This design was run with a modified .lib file in place of the original IHP SG13G2 PDK's. Gate delays, capacitances and power were changed (see the excerpt below), so these are not the results of the original IHP SG13G2. The PDK's .lef, .gds and wire RC files are unchanged.

<file path="src/rtl/m_fetch_queue_pkg.sv">
// Constants shared by the instruction fetch queue and its FIFO.
package m_fetch_queue_pkg;
    localparam logic [31:0] HALT_INSTR_WORD = 32'h000f0033;
    localparam logic [31:0] NOP_INSTR       = 32'h00000013;
    localparam int unsigned IMEM_AW         = 12;
endpackage

</file>
<file path="src/rtl/m_fetch_fifo.sv">
// Generic show-ahead FIFO with synchronous flush; the head reads as zero when empty.
module m_fetch_fifo #(
    parameter int unsigned DEPTH = 4,
    parameter int unsigned WIDTH = 64
) (
    input  logic                       clk,
    input  logic                       rst_n,
    input  logic                       flush_i,
    input  logic                       push_i,
    input  logic                       pop_i,
    input  logic [WIDTH-1:0]           wdata_i,
    output logic                       valid_o,
    output logic [WIDTH-1:0]           rdata_o,
    output logic [$clog2(DEPTH+1)-1:0] count_o
);
    localparam int unsigned PW = $clog2(DEPTH);
    localparam int unsigned CW = $clog2(DEPTH + 1);

    logic [WIDTH-1:0] mem_q [DEPTH];
    logic [PW-1:0]    rd_ptr_q, rd_ptr_d;
    logic [PW-1:0]    wr_ptr_q, wr_ptr_d;
    logic [CW-1:0]    count_q, count_d;

    always_comb begin
        rd_ptr_d = rd_ptr_q;
        wr_ptr_d = wr_ptr_q;
        count_d  = count_q;
        if (flush_i) begin
            rd_ptr_d = '0;
            wr_ptr_d = '0;
            count_d  = '0;
        end else begin
            if (push_i) wr_ptr_d = wr_ptr_q + 1'b1;
            if (pop_i)  rd_ptr_d = rd_ptr_q + 1'b1;
            case ({push_i, pop_i})
                2'b10:   count_d = count_q + 1'b1;
                2'b01:   count_d = count_q - 1'b1;
                default: count_d = count_q;
            endcase
        end
    end

    always_ff @(posedge clk or negedge rst_n) begin
        if (!rst_n) begin
            rd_ptr_q <= '0;
            wr_ptr_q <= '0;
            count_q  <= '0;
        end else begin
            rd_ptr_q <= rd_ptr_d;
            wr_ptr_q <= wr_ptr_d;
            count_q  <= count_d;
        end
    end

    // Storage needs no reset: the head is masked by count.
    always_ff @(posedge clk) begin
        if (push_i && !flush_i) mem_q[wr_ptr_q] <= wdata_i;
    end

    assign valid_o = (count_q != '0);
    assign rdata_o = valid_o ? mem_q[rd_ptr_q] : '0;
    assign count_o = count_q;
endmodule

</file>
<file path="src/rtl/m_fetch_queue.sv">
// Instruction fetch front end: issues word addresses to a synchronous memory and
// queues returned {pc, instr} pairs for decode, with redirect and halt handling.
module m_fetch_queue
    import m_fetch_queue_pkg::*;
#(
    parameter int unsigned DEPTH      = 4,
    parameter logic [31:0] RESET_PC   = 32'h0,
    parameter logic [31:0] HALT_INSTR = HALT_INSTR_WORD
) (
    input  logic               clk,
    input  logic               rst_n,
    input  logic               ce,
    input  logic               redirect,
    input  logic [31:0]        redirect_pc,
    output logic [IMEM_AW-1:0] imem_addr,
    input  logic [31:0]        imem_data,
    input  logic               deq_ready,
    output logic               deq_valid,
    output logic [31:0]        deq_instr,
    output logic [31:0]        deq_pc,
    output logic               halted
);
    localparam int unsigned CW = $clog2(DEPTH + 1);

    if (DEPTH < 2 || (DEPTH & (DEPTH - 1)) != 0) begin : g_bad_depth
        $error("m_fetch_queue: DEPTH must be a power of two and at least 2");
    end

    logic [31:0]   fetch_pc_q, fetch_pc_d;
    logic          inflight_q, inflight_d;
    logic [31:0]   inflight_pc_q, inflight_pc_d;
    logic          halted_q, halted_d;
    logic [CW-1:0] fifo_count;
    logic          fifo_valid;
    logic [63:0]   fifo_rdata;
    logic          halt_hit, issue, push, pop, flush;

    // Stop issuing on the very edge the halt word is captured, so nothing past it is fetched.
    assign halt_hit = inflight_q && (imem_data == HALT_INSTR);
    assign issue    = ce && !redirect && !halted_q && !halt_hit
                      && ((32'(fifo_count) + 32'(inflight_q)) < DEPTH);
    assign push     = ce && !redirect && inflight_q;
    assign pop      = ce && !redirect && fifo_valid && deq_ready;
    assign flush    = ce && redirect;

    always_comb begin
        fetch_pc_d    = fetch_pc_q;
        inflight_d    = inflight_q;
        inflight_pc_d = inflight_pc_q;
        halted_d      = halted_q;
        if (ce) begin
            if (redirect) begin
                fetch_pc_d = redirect_pc;
                inflight_d = 1'b0;
                halted_d   = 1'b0;
            end else begin
                inflight_d = issue;
                if (issue) begin
                    fetch_pc_d    = fetch_pc_q + 32'd4;
                    inflight_pc_d = fetch_pc_q;
                end
                if (halt_hit) halted_d = 1'b1;
            end
        end
    end

    always_ff @(posedge clk or negedge rst_n) begin
        if (!rst_n) begin
            fetch_pc_q    <= RESET_PC;
            inflight_q    <= 1'b0;
            inflight_pc_q <= '0;
            halted_q      <= 1'b0;
        end else begin
            fetch_pc_q    <= fetch_pc_d;
            inflight_q    <= inflight_d;
            inflight_pc_q <= inflight_pc_d;
            halted_q      <= halted_d;
        end
    end

    m_fetch_fifo #(
        .DEPTH (DEPTH),
        .WIDTH (64)
    ) u_fifo (
        .clk     (clk),
        .rst_n   (rst_n),
        .flush_i (flush),
        .push_i  (push),
        .pop_i   (pop),
        .wdata_i ({inflight_pc_q, imem_data}),
        .valid_o (fifo_valid),
        .rdata_o (fifo_rdata),
        .count_o (fifo_count)
    );

    assign imem_addr = fetch_pc_q[IMEM_AW+1:2];
    assign deq_valid = fifo_valid;
    assign deq_pc    = fifo_rdata[63:32];
    assign deq_instr = fifo_rdata[31:0];
    assign halted    = halted_q;
endmodule

</file>
<file path="config.mk">
export PLATFORM = ihp-sg13g2
export DESIGN_NAME = m_fetch_queue
export DESIGN_NICKNAME = d
export VERILOG_FILES = /design/src/rtl/m_fetch_queue_pkg.sv /design/src/rtl/m_fetch_fifo.sv /design/src/rtl/m_fetch_queue.sv
export SDC_FILE = /design/constraint.sdc
export NUM_CORES = 1
export LEC_CHECK = 0
export BUFFER_PORTS_ARGS = -buffer_cell sg13g2_buf_2
export CAP_MARGIN = 20
export CORE_MARGIN = 18
export CORE_UTILIZATION = 53
export DETAILED_ROUTE_END_ITERATION = 10
export GPL_TIMING_DRIVEN = 0
export LIB_FILES = /design/modified/sg13g2_stdcell_typ_1p20V_25C.lib
export PLACE_DENSITY_LB_ADDON = 0.25
export SYNTH_ARGS = -nofsm -noshare
export SYNTH_HDL_FRONTEND = slang
export SYNTH_SLANG_ARGS = --single-unit
export TNS_END_PERCENT = 50
</file>
<file path="constraint.sdc">
create_clock -name clk -period 1.3 [get_ports clk]
set_input_delay 0 -clock clk [delete_from_list [all_inputs] [get_ports clk]]
set_output_delay 0 -clock clk [all_outputs]
set_load 0.01 [all_outputs]
</file>
<file path="ihp-sg13g2_excerpts/config.mk">
# From ihp-sg13g2/config.mk (excerpt)
# A value set with ?= is a default, which the design's own settings replace.
export DONT_USE_CELLS += \
sg13g2_lgcp_1 \
sg13g2_sighold \
sg13g2_slgcp_1 \
sg13g2_dfrbp_2
export MIN_ROUTING_LAYER    ?= Metal2
export MAX_ROUTING_LAYER    ?= Metal5
</file>
<file path="ihp-sg13g2_excerpts/tech.lef">
# From ihp-sg13g2/lef/sg13g2_tech.lef (excerpt)
LAYER Metal1
  TYPE ROUTING ;
  DIRECTION HORIZONTAL ;
  PITCH 0.42 ;
  WIDTH 0.16 ;
END Metal1
LAYER Metal2
  TYPE ROUTING ;
  DIRECTION VERTICAL ;
  PITCH 0.48 ;
  WIDTH 0.20 ;
END Metal2
LAYER Metal3
  TYPE ROUTING ;
  DIRECTION HORIZONTAL ;
  PITCH 0.42 ;
  WIDTH 0.20 ;
END Metal3
LAYER Metal4
  TYPE ROUTING ;
  DIRECTION VERTICAL ;
  PITCH 0.48 ;
  WIDTH 0.20 ;
END Metal4
LAYER Metal5
  TYPE ROUTING ;
  DIRECTION HORIZONTAL ;
  PITCH 0.42 ;
  WIDTH 0.20 ;
END Metal5
# From ihp-sg13g2/lef/sg13g2_stdcell.lef (excerpt)
SITE CoreSite
  CLASS CORE ;
  SIZE 0.48 BY 3.78 ;
END CoreSite
</file>
<file path="ihp-sg13g2_excerpts/setRC.tcl">
# From ihp-sg13g2/setRC.tcl (excerpt)
# kohm/um and pF/um, for estimates until the routed wires are extracted.
set_layer_rc -layer Metal2 -resistance 2.53519E-03 -capacitance 1.69121E-04
set_layer_rc -layer Metal3 -resistance 1.54329E-03 -capacitance 1.82832E-04
set_layer_rc -layer Metal4 -resistance 6.31424E-04 -capacitance 1.66454E-04
set_layer_rc -layer Metal5 -resistance 6.84051E-04 -capacitance 8.57431E-05
set_wire_rc -signal -resistance 2.07259E-03 -capacitance 1.73072E-04
set_wire_rc -clock -resistance 2.48603E-03 -capacitance 1.44812E-04
</file>
<file path="ihp-sg13g2_excerpts/modified/cells.lib">
/* modified .lib: these are not the original PDK's values */
/* Excerpt of the modified library that the flow read. It holds, for a selection of cell families,
   the type with the most total area after synthesis of the first run. Some cells of the worst setup
   path after synthesis of the first run are included. Delay tables are given for some arcs of that
   path, cut to the rows and columns near its slews and loads. Of an arc's conditions, only those
   that set its delay on the path are kept. The other tables are samples, cut to their first index
   points. Everything else is left out. */
/* /design/modified/sg13g2_stdcell_typ_1p20V_25C.lib (modified) */
library (sg13g2_stdcell_typ_1p20V_25C) {
  delay_model : table_lookup;
  capacitive_load_unit (1,pf);
  leakage_power_unit : "1pW";
  time_unit : "1ns";
  voltage_unit : "1V";
  nom_voltage : 1.2;
  power_lut_template (POWER_7x7ds1) {
    variable_1 : input_transition_time;
    variable_2 : total_output_net_capacitance;
  }
  lu_table_template (TIMING_DELAY_7x7ds1) {
    variable_1 : input_net_transition;
    variable_2 : total_output_net_capacitance;
  }
  power_lut_template (passive_POWER_7x1ds1) {
    variable_1 : input_transition_time;
  }
  cell (sg13g2_a21oi_1) {
    area : 9.072;
    cell_leakage_power : 204.914;
    pin (Y) {
      direction : "output";
      function : "!((A1*A2)+B1)";
    }
    pin (A1) {
      direction : "input";
      capacitance : 0.00277281;
    }
    pin (A2) {
      direction : "input";
      capacitance : 0.00280553;
    }
    pin (B1) {
      direction : "input";
      capacitance : 0.00264803;
    }
  }
  cell (sg13g2_a221oi_1) {
    area : 14.5152;
    pin (Y) {
      direction : "output";
      function : "!((A1*A2)+(B1*B2)+C1)";
      timing () {
        related_pin : "A2";
        timing_sense : negative_unate;
        timing_type : combinational;
        when : "(A1 * B1 * !B2 * !C1)";
        cell_rise (TIMING_DELAY_7x7ds1) {
          index_1 ("0.0186, 0.0966, 0.174");
          index_2 ("0.001, 0.0234");
          values ( \
            "0.130483, 0.350107", \
            "0.163777, 0.384783", \
            "0.186395, 0.410544" \
          );
        }
      }
    }
    pin (A1) {
      direction : "input";
      capacitance : 0.00272923;
    }
    pin (A2) {
      direction : "input";
      capacitance : 0.00276227;
    }
    pin (B1) {
      direction : "input";
      capacitance : 0.00269057;
    }
    pin (B2) {
      direction : "input";
      capacitance : 0.00277894;
    }
    pin (C1) {
      direction : "input";
      capacitance : 0.00262743;
    }
  }
  cell (sg13g2_and2_1) {
    area : 9.072;
    cell_leakage_power : 254.579;
    pin (X) {
      direction : "output";
      function : "(A*B)";
      internal_power () {
        related_pin : "B";
        rise_power (POWER_7x7ds1) {
          index_1 ("0.0186, 0.0966, 0.174");
          index_2 ("0.001, 0.0234, 0.039");
          values ( \
            "0.00429099, 0.004512, 0.00451329", \
            "0.00415561, 0.00435345, 0.00440635", \
            "0.00413095, 0.00429587, 0.00431496" \
          );
        }
      }
    }
    pin (A) {
      direction : "input";
      capacitance : 0.00259341;
    }
    pin (B) {
      direction : "input";
      capacitance : 0.00258684;
    }
  }
  cell (sg13g2_and3_1) {
    area : 12.7008;
    pin (X) {
      direction : "output";
      function : "(A*B*C)";
      timing () {
        related_pin : "B";
        timing_sense : positive_unate;
        timing_type : combinational;
        cell_rise (TIMING_DELAY_7x7ds1) {
          index_1 ("0.0186, 0.0966");
          index_2 ("0.001, 0.0234");
          values ( \
            "0.0911764, 0.160606", \
            "0.119399, 0.189491" \
          );
        }
      }
    }
    pin (A) {
      direction : "input";
      capacitance : 0.00258643;
    }
    pin (B) {
      direction : "input";
      capacitance : 0.0025647;
    }
    pin (C) {
      direction : "input";
      capacitance : 0.00257293;
    }
  }
  cell (sg13g2_buf_1) {
    area : 7.2576;
    cell_leakage_power : 155.547;
    pin (X) {
      direction : "output";
      function : "A";
    }
    pin (A) {
      direction : "input";
      capacitance : 0.00212759;
    }
  }
  cell (sg13g2_buf_8) {
    area : 23.5872;
    pin (X) {
      direction : "output";
      function : "A";
      timing () {
        related_pin : "A";
        timing_sense : positive_unate;
        timing_type : combinational;
        cell_rise (TIMING_DELAY_7x7ds1) {
          index_1 ("0.0186, 0.0966");
          index_2 ("0.001, 0.1872");
          values ( \
            "0.039668, 0.0913848", \
            "0.0665117, 0.119063" \
          );
        }
      }
    }
    pin (A) {
      direction : "input";
      capacitance : 0.00805183;
    }
  }
  cell (sg13g2_dfrbpq_1) {
    area : 48.9888;
    cell_leakage_power : 730.038;
    pin (Q) {
      direction : "output";
      function : "IQ";
      timing () {
        related_pin : "CLK";
        timing_sense : non_unate;
        timing_type : rising_edge;
        cell_rise (TIMING_DELAY_7x7ds1) {
          index_1 ("0.0186, 0.0966");
          index_2 ("0.001, 0.0234");
          values ( \
            "0.164128, 0.232634", \
            "0.203577, 0.272687" \
          );
        }
      }
    }
    pin (CLK) {
      direction : "input";
      capacitance : 0.0025758;
      internal_power () {
        rise_power (passive_POWER_7x1ds1) {
          index_1 ("0.0186, 0.0966");
          values ( \
            "0.00894791, 0.00863501" \
          );
        }
      }
    }
    pin (D) {
      direction : "input";
      capacitance : 0.00132025;
    }
    pin (RESET_B) {
      direction : "input";
      capacitance : 0.00473059;
    }
    ff (IQ,IQN) {
      clear : "RESET_B'";
      clocked_on : "CLK";
      next_state : "D";
    }
  }
  cell (sg13g2_inv_1) {
    area : 5.4432;
    cell_leakage_power : 81.2741;
    pin (Y) {
      direction : "output";
      function : "!(A)";
      timing () {
        related_pin : "A";
        timing_sense : negative_unate;
        timing_type : combinational;
        cell_rise (TIMING_DELAY_7x7ds1) {
          index_1 ("0.0186, 0.0966");
          index_2 ("0.001, 0.0234, 0.039");
          values ( \
            "0.0141896, 0.0585789, 0.0884145", \
            "0.027485, 0.0878915, 0.118916" \
          );
        }
      }
    }
    pin (A) {
      direction : "input";
      capacitance : 0.0028101;
    }
  }
  cell (sg13g2_mux2_1) {
    area : 18.144;
    cell_leakage_power : 463.117;
    pin (X) {
      direction : "output";
      function : "(!S*A0)+(S*A1)";
      timing () {
        related_pin : "S";
        timing_sense : negative_unate;
        timing_type : combinational;
        when : "(A0 * !A1)";
        cell_fall (TIMING_DELAY_7x7ds1) {
          index_1 ("0.0186, 0.0966, 0.174");
          index_2 ("0.001, 0.0234");
          values ( \
            "0.141379, 0.208778", \
            "0.175432, 0.242757", \
            "0.197131, 0.264336" \
          );
        }
      }
      internal_power () {
        related_pin : "S";
        rise_power (POWER_7x7ds1) {
          index_1 ("0.0186, 0.0966");
          index_2 ("0.001, 0.0234, 0.039");
          values ( \
            "0.00635374, 0.00662016, 0.00663941", \
            "0.0062898, 0.00654271, 0.00658359" \
          );
        }
      }
    }
    pin (A0) {
      direction : "input";
      capacitance : 0.00258591;
    }
    pin (A1) {
      direction : "input";
      capacitance : 0.00268269;
    }
    pin (S) {
      direction : "input";
      capacitance : 0.00469679;
    }
  }
  cell (sg13g2_nand2_1) {
    area : 7.2576;
    cell_leakage_power : 90.9951;
    pin (Y) {
      direction : "output";
      function : "!(A*B)";
      timing () {
        related_pin : "B";
        timing_sense : negative_unate;
        timing_type : combinational;
        cell_fall (TIMING_DELAY_7x7ds1) {
          index_1 ("0.0186, 0.0966");
          index_2 ("0.001, 0.0234");
          values ( \
            "0.0319054, 0.116639", \
            "0.0543219, 0.150205" \
          );
        }
      }
    }
    pin (A) {
      direction : "input";
      capacitance : 0.00227988;
    }
    pin (B) {
      direction : "input";
      capacitance : 0.00235271;
    }
  }
  cell (sg13g2_nor3_1) {
    area : 9.072;
    cell_leakage_power : 134.069;
    pin (Y) {
      direction : "output";
      function : "!(A+B+C)";
      timing () {
        related_pin : "C";
        timing_sense : negative_unate;
        timing_type : combinational;
        cell_rise (TIMING_DELAY_7x7ds1) {
          index_1 ("0.0186, 0.0966");
          index_2 ("0.001, 0.0234");
          values ( \
            "0.0577185, 0.268698", \
            "0.0839244, 0.299586" \
          );
        }
      }
    }
    pin (A) {
      direction : "input";
      capacitance : 0.00219802;
    }
    pin (B) {
      direction : "input";
      capacitance : 0.00220625;
    }
    pin (C) {
      direction : "input";
      capacitance : 0.00211609;
    }
  }
  cell (sg13g2_o21ai_1) {
    area : 9.072;
    cell_leakage_power : 189.96;
    pin (Y) {
      direction : "output";
      function : "!((A1+A2)*B1)";
      timing () {
        related_pin : "A1";
        timing_sense : negative_unate;
        timing_type : combinational;
        cell_rise (TIMING_DELAY_7x7ds1) {
          index_1 ("0.0186, 0.0966");
          index_2 ("0.001, 0.0234, 0.039");
          values ( \
            "0.078873, 0.26388, 0.390561", \
            "0.112511, 0.302118, 0.429133" \
          );
        }
      }
    }
    pin (A1) {
      direction : "input";
      capacitance : 0.00259609;
    }
    pin (A2) {
      direction : "input";
      capacitance : 0.00257226;
    }
    pin (B1) {
      direction : "input";
      capacitance : 0.00247142;
    }
  }
  cell (sg13g2_or2_1) {
    area : 9.072;
    cell_leakage_power : 181.534;
    pin (X) {
      direction : "output";
      function : "(A+B)";
      timing () {
        related_pin : "A";
        timing_sense : positive_unate;
        timing_type : combinational;
        cell_rise (TIMING_DELAY_7x7ds1) {
          index_1 ("0.0186, 0.0966, 0.174");
          index_2 ("0.001, 0.0234, 0.039");
          values ( \
            "0.038893, 0.0844153, 0.114384", \
            "0.064536, 0.110419, 0.140425", \
            "0.0810729, 0.127556, 0.157533" \
          );
        }
      }
    }
    pin (A) {
      direction : "input";
      capacitance : 0.00244406;
    }
    pin (B) {
      direction : "input";
      capacitance : 0.00227415;
    }
  }
  cell (sg13g2_tiehi) {
    area : 7.2576;
    cell_leakage_power : 111.487;
    pin (L_HI) {
      direction : "output";
      function : "1";
    }
  }
  cell (sg13g2_xnor2_1) {
    area : 14.5152;
    cell_leakage_power : 284.36;
    pin (Y) {
      direction : "output";
      function : "!(A^B)";
      timing () {
        related_pin : "A";
        timing_sense : non_unate;
        timing_type : combinational;
        cell_rise (TIMING_DELAY_7x7ds1) {
          index_1 ("0.0186, 0.0966, 0.174");
          index_2 ("0.001, 0.0234");
          values ( \
            "0.055484, 0.190143", \
            "0.0835766, 0.222955", \
            "0.101028, 0.251294" \
          );
        }
      }
    }
    pin (A) {
      direction : "input";
      capacitance : 0.00404769;
    }
    pin (B) {
      direction : "input";
      capacitance : 0.00366358;
    }
  }
}
</file>
# results with the modified .lib
### Cells and area after synthesis of the first run, for the excerpt's cell types

Cells by type
* dfrbpq_1: count 329, total area 16117.3 um2
* mux2_1: count 294, total area 5334.3 um2
* and2_1: count 70, total area 635.0 um2
* buf_1: count 80, total area 580.6 um2
* o21ai_1: count 32, total area 290.3 um2
* nor3_1: count 29, total area 263.1 um2
* xnor2_1: count 15, total area 217.7 um2
* buf_8: count 6, total area 141.5 um2
* a21oi_1: count 14, total area 127.0 um2
* nand2_1: count 15, total area 108.9 um2
* or2_1: count 12, total area 108.9 um2
* inv_1: count 19, total area 103.4 um2
* a221oi_1: count 7, total area 101.6 um2
* and3_1: count 4, total area 50.8 um2
* tiehi: count 1, total area 7.3 um2
* other types (23): count 180, total area 3661.2 um2
* total: count 1107, total area 27848.9 um2

### Worst setup path after synthesis of the first run, arc by arc

Ideal clock, no wire load.

* path kind: register to register
* clock arrival at the launching flip-flop: 0.0000 ns

Arcs
* dfrbpq_1: timing arc CLK->Q, edge in and out rise->rise, slew at the input 0.0000 ns, load capacitance 0.0154 pF, cell delay 0.1988 ns, output arrival 0.1988 ns
* and3_1: timing arc B->X, edge in and out rise->rise, slew at the input 0.0762 ns, load capacitance 0.0082 pF, cell delay 0.1344 ns, output arrival 0.3332 ns
* buf_8: timing arc A->X, edge in and out rise->rise, slew at the input 0.0486 ns, load capacitance 0.0156 pF, cell delay 0.0540 ns, output arrival 0.3872 ns
* and4_2: timing arc B->X, edge in and out rise->rise, slew at the input 0.0162 ns, load capacitance 0.0117 pF, cell delay 0.1639 ns, output arrival 0.5511 ns
* nand2_1: timing arc B->Y, edge in and out rise->fall, slew at the input 0.0542 ns, load capacitance 0.0041 pF, cell delay 0.0547 ns, output arrival 0.6058 ns
* nor3_1: timing arc C->Y, edge in and out fall->rise, slew at the input 0.0429 ns, load capacitance 0.0084 pF, cell delay 0.1362 ns, output arrival 0.7421 ns
* mux2_1: timing arc S->X, edge in and out rise->fall, slew at the input 0.1527 ns, load capacitance 0.0027 pF, cell delay 0.1963 ns, output arrival 0.9384 ns
* a221oi_1: timing arc A2->Y, edge in and out fall->rise, slew at the input 0.0352 ns, load capacitance 0.0013 pF, cell delay 0.1406 ns, output arrival 1.0790 ns

* arrival time: 1.0790 ns
* data required time: 1.1527 ns
* path slack: 0.0737 ns

# results with the modified .lib
==> Implementation_results.wiki, run 1 <==
{| class="wikitable"
! Metric !! Value
|-
| Finished Cell Area || between 30000 and 40000 sq um
|-
| Initial drt markers || approximately 630
|-
| Required time of the critical path || approximately 1.4 ns
|-
| Total number of H-tree levels || 3
|-
| Post-Synthesis Mean Instance Area || 25.2 sq um
|-
| Post-synthesis compound-gate area fraction || roughly 2.5%
|-
| Number of setup violations in the final report || 31
|-
| Residual antenna-violating net count after detailed routing || 0
|-
| Signed area change from the synthesized netlist to the final layout || 30.7%
|-
| Clock slew seen by the registers of the worst setup and hold paths || 0.02 ns
|-
| Effective utilization at floorplan || 53.6%
|-
| Total length of routed wires || between 50 and 60 mm
|-
| Post-route insts no fill || roughly 1.7k
|-
| Layout filler cell count || around 2k
|-
| First-pass GRT wire length || about 85 mm
|-
| I/O Buffers || around 150
|-
| Final period demand of the worst path || 1.43 ns
|-
| Critical path's largest stage delay || about 0.21 ns
|-
| Share of the synthesized netlist area taken by xor and xnor gates || less than 1%
|-
| Most used standard cells in the synthesized netlist || sg13g2_dfrbpq_1, sg13g2_mux2_1, sg13g2_buf_1
|-
| Post-synth design cell area || around 28000 sq um
|-
| Number of synthesis warnings || 1
|-
| Metal4 routed WL || about 2.5 mm
|-
| TritonCTS Buffers || slightly above 50
|-
| Pin count of the biggest net entering global routing || 9
|-
| Amount of wire on Metal3 after detailed routing || about 24 mm
|-
| Placed insts || approximately 1.6k
|-
| Violated checks || setup timing
|-
| Total number of nets in the final design || roughly 1.8k
|-
| CTS sink cnt || ~330
|-
| Leakage dissipation || about 2300 nW
|-
| Count of inserted tapcells || 0
|-
| Post-synthesis cell count || 1107
|-
| Worst path setup slack after routing || -0.133 ns
|-
| Setup slack at placement || -0.592 ns
|-
| Top cell family by delay on the critical path || simple AND/OR/NAND/NOR gates
|-
| Number of ports placed on the die boundary || approximately 150
|-
| Antenna diodes || 0
|-
| Clock root buffer master || sg13g2_buf_8
|-
| Chain of cells forming the critical path || and3_1 -> buf_8 -> nand4_1 -> buf_2 -> or2_1 -> nor4_2 -> mux2_1 -> a221oi_1
|-
| Power density over the cells || 946 nW/um^2
|-
| Setup repair after global routing missed its margin || true
|-
| Length of routed wiring on Metal2 || between 30 and 40 mm
|-
| Type of the worst setup path || reg -> reg
|-
| Leading cell types by total area after synthesis || sg13g2_dfrbpq_1, sg13g2_mux2_1, sg13g2_mux4_1, sg13g2_and2_1, sg13g2_buf_1
|-
| Transition time at the pin with the least slew margin || ~0.3 ns
|-
| # DRC || 0
|-
| Number of search-and-repair iterations in the first detailed-routing pass || 5
|-
| Critical Path Source Type || flip-flop
|-
| Die Wd || 265 microns
|-
| Highest metal layer with signal wires || Metal5
|-
| Arrival time at the worst endpoint || approximately 1.5 ns
|-
| Critical path capture point type || flip-flop
|-
| Gp weighted congestion || between 0.4 and 0.5
|-
| Final setup skew || between 0.004 and 0.005 ns
|-
| Distinct cell type count after synthesis || 38
|-
| Crit path buf inv count || 2
|-
| Worst hold margin || ~0.023 ns
|-
| Fraction of the yosys area taken by sequential cells || about 58%
|-
| Tcrit/Tclk final || 110%
|-
| Mux cell area share after synthesis || around 28%
|-
| TritonCTS clock tree || built
|-
| Critical-path top delay cell || sg13g2_nor4_2
|-
| Leading register cell type out of synthesis || sg13g2_dfrbpq_1
|-
| Sum of overflow across all layers after global routing || 0
|-
| Total of flip-flops plus latches after synthesis || between 300 and 400
|-
| Share of post-route cells with drive strength above 1 || 20.3%
|-
| Fraction of synthesized cell area taken by the top area cell type || 57.9%
|-
| Max-capacitance violation count || 0
|-
| GRT Overall Usage || 10.5%
|-
| Initial antenna violation count || 0
|-
| FP Rows || 60
|-
| Fmax || approximately 0.7 GHz
|-
| Leading cell type by number of instances after synthesis || sg13g2_dfrbpq_1
|-
| Number of pins with negative max-slew slack in the final report || 0
|-
| Rel. slew slack || roughly nine tenths
|-
| Crit Path Max Fanout || 5
|-
| Routed vias/inst || ~6.1
|-
| DP Area || about 32000 sq um
|-
| Largest family of logic cells by synthesized area || multiplexers
|-
| Half-perimeter wire length after detailed placement || 41.4 mm
|-
| Worst IR Drop VDD || about 0.0089 V
|-
| Routed WL per cell || 33.5 microns
|-
| Skew-Pair Late Insertion Delay || between 0.2 and 0.25 ns
|-
| Final setup TNS || -0.680 ns
|-
| Number of max-fanout violations in the final report || 0
|-
| Vias after detailed routing || approximately 11k
|-
| Worst min-delay path category || in -> reg
|-
| Vias in the first global route || between 10k and 15k
|-
| Placeable core region || 51900 sq um
|-
| Result of the run || finished with violations
|-
| Maximum clock insertion buffer count || 3
|-
| Library cell with the largest summed area after synthesis || sg13g2_dfrbpq_1
|-
| Number of hold violations in the final report || 0
|-
| Area fraction in and, or, nand and nor cells after synthesis || around 7.4%
|-
| Die height || 265 microns
|-
| Area of the die || roughly 70000 sq um
|}
[cell families (layout without fill, tap and decap cells)]
kind of cell,count (synthesis),after routing
AO/OA/AOI/OAI,68,68
XOR/XNOR,16,16
buffers and inverters,115,499
flip-flops,329,329
multiplexers,359,359
other,1,256
AND/OR/NAND/NOR,219,219
[per-stage QoR]
| stage | power, W | utilization, % |
|---|---|---|
| floorplan | 0.0220 | - |
| global placement | 0.0249 | 59.7 |
| detailed placement | 0.0254 | 60.9 |
| CTS | 0.0343 | 68.7 |
| global route | 0.0359 | 70.1 |
| finish | 0.0344 | 70.1 |
[per-layer routing]
metal   up-vias  track usage (%)
Metal5        -                0
Metal4        6            0.619
Metal3      309             16.1
Metal2     4947             26.3
Metal1     5358                -
[worst paths after layout]
path	from	endpoint	slack (ns)	depth (start not counted)
max in group asynchronous	rst_n	inflight_pc_q[1]$_DFFE_PN0P_	0.69	5
setup reg to reg	fetch_pc_q[4]$_DFFE_PN0P_	fetch_pc_q[20]$_DFFE_PN0P_	-0.13	8
hold reg to reg	u_fifo.mem_q[2][51]$_DFFE_PP_	u_fifo.mem_q[2][51]$_DFFE_PP_	0.32	1
hold / removal	imem_data[3]	u_fifo.mem_q[3][3]$_DFFE_PP_	0.02	2
setup / recovery	fetch_pc_q[4]$_DFFE_PN0P_	fetch_pc_q[20]$_DFFE_PN0P_	-0.13	8
min in group asynchronous	rst_n	u_fifo.count_o[1]$_DFFE_PN0P_	0.19	3
[power by group]
part	switching [W]	total, W	internal [W]
logic	0.00388	0.00858	0.00469
registers	0.00164	0.0173	0.0157
clock network	0.00289	0.00851	0.00562
total	0.00841	0.0344	0.0260
[timing repair]
action | in CTS | in global routing
hold buffers | 60 | 0
pin swaps | 16 | 33
endpoints found under the hold margin | 146 | 0
resized for setup | 102 | 70
setup buffers | 13 | 28
setup endpoints to repair | 343 | 247
[layout by cell type (no fill, tap or decap), drive strengths merged]
cell type and count:
a21o 7, a21oi 14, a221oi 7, a22oi 8
and2 70, and3 4, and4 4, buf 419
dfrbpq 329, dlygate4sd3 60, inv 20, mux2 295
mux4 64, nand2 16, nand2b 7, nand3 5
nand3b 2, nand4 8, nor2 33, nor2b 3
nor3 29, nor4 18, o21ai 32, or2 15
or3 1, or4 4, tiehi 256, xnor2 15
xor2 1
[sequential cells by signal, summed over array words and instances (netlist names)]
register	flops
fetch_pc_q	32
u_fifo.mem_q	256
u_fifo.count_o	3
u_fifo.rd_ptr_q	2
inflight_q	1
halted	1
u_fifo.wr_ptr_q	2
inflight_pc_q	32
[cell type report]
type / count / area [sq um] / share of cell area [%]
clock buffers: 58 / 2430 / 6.69
clock inverters: 1 / 5.44 / 0.0150
plain buffers: 94 / 1020 / 2.79
repair buffers: 327 / 3810 / 10.5
multi-input cells: 662 / 11000 / 30.3
tie cells: 256 / 1860 / 5.10
flip-flops and latches: 329 / 16100 / 44.3
inverters: 19 / 103 / 0.284
No activity file was read; power rests on OpenSTA's default activity.
==> run 2: changes to the inputs <==
Settings changed: CORE_MARGIN 18 to not set.
# results with the modified .lib
==> run 2 against run 1 <==
Against the previous run: clock skew is essentially flat; flip-flop and latch count is the same; critical endpoint unchanged; worst setup slack gained 0.11 ns; via count shrank 2.4%; utilization shrank 0.24 points; largest cell class unchanged; first-iteration DRC count shrank 8.6%; clock power is essentially flat; largest power group unchanged; combinational power shrank 0.6%; the flow still finishes with violations (setup timing); sequential share of layout area grew 0.15 points; sequential power is essentially flat; final cell count is essentially flat.
==> Implementation_results.wiki, run 2 (synthesis results as in run 1) <==
{| class="wikitable"
! Metric !! Value
|-
| Number of setup violations in the final report || 1 (-97%)
|-
| Critical path capture point type || flip-flop
|-
| FF+latch area || 16100 sq um (about the same)
|-
| Type of the worst setup path || reg -> reg
|-
| Residual antenna-violating net count after detailed routing || 0 (unchanged)
|-
| Die Wd || 264 microns (-0.38%)
|-
| Antenna diodes || 0 (unchanged)
|-
| Leakage dissipation || 2290 nW (-0.64%)
|-
| Pin count of the biggest net entering global routing || 9 (unchanged)
|-
| Total number of nets in the final design || 1810 (+0.055%)
|-
| Number of pins with negative max-slew slack in the final report || 0 (unchanged)
|-
| Required time of the critical path || 1.36 ns (about the same)
|-
| Vias after detailed routing || 10.4k (-2.4%)
|-
| Number of max-fanout violations in the final report || 0 (unchanged)
|-
| Clock slew seen by the registers of the worst setup and hold paths || 0.02 ns (about the same)
|-
| FP Rows || 60 (unchanged)
|-
| Switching power summed over all nets || 0.00830 W (-1.4%)
|-
| Total length of routed wires || 55.6 mm (-4.9%)
|-
| Share of post-route cells with drive strength above 1 || 19.6% (-0.76 points)
|-
| Rel. slew slack || 89.2% (+0.80 points)
|-
| Final period demand of the worst path || 1.32 ns (-0.109 ns)
|-
| Multi-input gate area in the final layout || 11000 sq um (-0.49%)
|-
| Switching share of power || 24.2% (-0.29 points)
|-
| Maximum clock insertion buffer count || 3 (unchanged)
|-
| Flip-flop count of the largest register, all copies and words added || 256 (unchanged)
|-
| Initial antenna violation count || 0 (unchanged)
|-
| Half-perimeter wire length after detailed placement || 40.5 mm (-2.2%)
|-
| Die height || 264 microns (-0.38%)
|-
| Area of the die || 69800 sq um (-0.75%)
|-
| Combinational share of power || 24.8% (about the same)
|-
| Clock root buffer master || sg13g2_buf_8
|-
| TritonCTS Buffers || 51 (unchanged)
|-
| Violated checks || setup timing
|-
| Critical Path Source Type || flip-flop
|-
| Skew-Pair Late Insertion Delay || 0.21 ns (about the same)
|-
| Most frequent cells in the layout || sg13g2_dfrbpq_1, sg13g2_mux2_1, sg13g2_tiehi
|-
| Count of inserted tapcells || 0 (unchanged)
|-
| I/O Buffers || 145 (unchanged)
|-
| Worst IR Drop VDD || 0.0115 V (+29%)
|-
| Largest register by flop count || u_fifo.mem_q
|-
| Internal Dissipation || 0.0260 W (+0.15%)
|-
| Fmax || 0.755 GHz (+8.2%)
|-
| # DRC || 0 (unchanged)
|-
| Leading cell type in the layout, fill and taps excluded || sg13g2_dfrbpq_1
|-
| Power density over the cells || 947 nW/um^2 (+0.12%)
|-
| Setup repair after global routing missed its margin || true
|-
| Vias in the first global route || 11.1k (-1.3%)
|-
| GRT Overall Usage || 10.2% (-0.32 points)
|-
| First-pass GRT wire length || 82.3 mm (-3.2%)
|-
| CTS sink cnt || 329 (unchanged)
|-
| Worst hold margin || 0.0108 ns (-0.0126 ns)
|-
| Sum of overflow across all layers after global routing || 0 (unchanged)
|-
| Placeable core region || 51900 sq um (unchanged)
|-
| Layout filler cell count || 2118 (+3.0%)
|-
| Worst path setup slack after routing || -0.0246 ns (+0.109 ns)
|-
| Initial drt markers || 571 (-8.6%)
|-
| Result of the run || finished with violations
|-
| Clk network pwr share || 24.7% (about the same)
|-
| Post-route total power || 0.0343 W (-0.23%)
|-
| Sequential power share || 50.4% (about the same)
|-
| Crit Path Max Fanout || 5 (unchanged)
|-
| Routed vias/inst || 5.93 (-2.5%)
|-
| Effective utilization at floorplan || 53.6% (unchanged)
|-
| Number of hold violations in the final report || 0 (unchanged)
|-
| Signed area change from the synthesized netlist to the final layout || 30.2%
|-
| Final setup skew || 0.00404 ns (-0.000314 ns)
|-
| Number of search-and-repair iterations in the first detailed-routing pass || 5 (unchanged)
|-
| Worst reg-to-reg setup slack || -0.02 ns (+0.11 ns)
|-
| Worst min-delay path category || in -> reg
|-
| Transition time at the pin with the least slew margin || 0.271 ns (-0.0201 ns)
|-
| Routed WL per cell || 31.8 microns (-5.0%)
|-
| Total number of H-tree levels || 3 (unchanged)
|-
| Max-capacitance violation count || 0 (unchanged)
|-
| Tcrit/Tclk final || 102% (-8.4 points)
|-
| Number of ports placed on the die boundary || 147 (unchanged)
|-
| Arrival time at the worst endpoint || 1.38 ns (-0.11 ns)
|-
| Largest registers || u_fifo.mem_q: 256 flops, fetch_pc_q: 32 flops, inflight_pc_q: 32 flops
|-
| Gp weighted congestion || 0.498 (-0.22%)
|-
| TritonCTS clock tree || built
|}
## run 2: layout make-up
type                            count  area share (%)
Clock inverter                      1          0.0150
Timing Repair Buffer              327            10.2
Tie cell                          256            5.12
Sequential cell                   329            44.5
Inverter                           19           0.285
Clock buffer                       58            6.71
Multi-Input combinational cell    662            30.3
Buffer                             95            2.93
## run 2: worst paths after layout
path	depth (start not counted)	endpoint	start
worst max register to register	9	fetch_pc_q[20]$_DFFE_PN0P_	inflight_q$_DFFE_PN0P_
worst min-delay path	2	u_fifo.mem_q[1][25]$_DFFE_PP_	imem_data[25]
worst max-delay path	9	fetch_pc_q[20]$_DFFE_PN0P_	inflight_q$_DFFE_PN0P_
max in group asynchronous	4	fetch_pc_q[15]$_DFFE_PN0P_	rst_n
min in group asynchronous	2	halted$_DFFE_PN0P_	rst_n
worst min register to register	2	u_fifo.rd_ptr_q[1]$_DFFE_PN0P_	u_fifo.rd_ptr_q[1]$_DFFE_PN0P_
## run 2: worst max-delay path, cell delays in order, from the launching register on
cell	delay (ns)
sg13g2_dfrbpq_2	0.20
sg13g2_buf_2	0.06
sg13g2_buf_8	0.05
sg13g2_and3_1	0.06
sg13g2_or4_1	0.14
sg13g2_buf_8	0.06
sg13g2_buf_2	0.06
sg13g2_nor4_2	0.20
sg13g2_mux2_1	0.21
sg13g2_a221oi_1	0.13
## run 2: what timing repair did
| action | CTS | global route |
|---|---|---|
| setup buffers | 13 | 29 |
| endpoints found under the hold margin | 142 | 1 |
| gates resized for setup | 86 | 72 |
| hold buffers | 58 | 1 |
| gates cloned | 0 | 0 |
| pin swaps | 14 | 28 |
| endpoints found under the setup margin | 321 | 223 |
## run 2: metal layers
metal / vias up / track usage (%) / wire length, microns
Metal5: - / 0 / 0
Metal2: 4797 / 25.1 / 29600
Metal3: 210 / 16.3 / 24400
Metal1: 5358 / - / -
Metal4: 0 / 0.105 / 1640
## run 2: metrics by stage
step / util [%] / worst slack (ns) / cell area, sq um / instances / setup TNS, ns
after floorplan: - / 0.0737 / 29700 / 1362 / 0
after global placement: 59.7 / -0.526 / 31000 / 1507 / -29.19
after detailed placement: 60.9 / -0.594 / 31600 / 1588 / -52.87
after CTS: 68.3 / -0.00669 / 35500 / 1717 / -0.00906
after global routing: 69.9 / -0.104 / 36300 / 1747 / -0.774
final: 69.9 / -0.0246 / 36300 / 1747 / -0.0246
## run 2: power groups by stage
stage	registers (W)	clock network [W]	logic, W
3_5_place_dp	0.0174	0	0.00796
2_1_floorplan	0.0167	0	0.00532
4_1_cts	0.0173	0.00854	0.00830
6_report	0.0173	0.00849	0.00853
3_3_place_gp	0.0172	0	0.00759
5_1_grt	0.0177	0.00891	0.00933
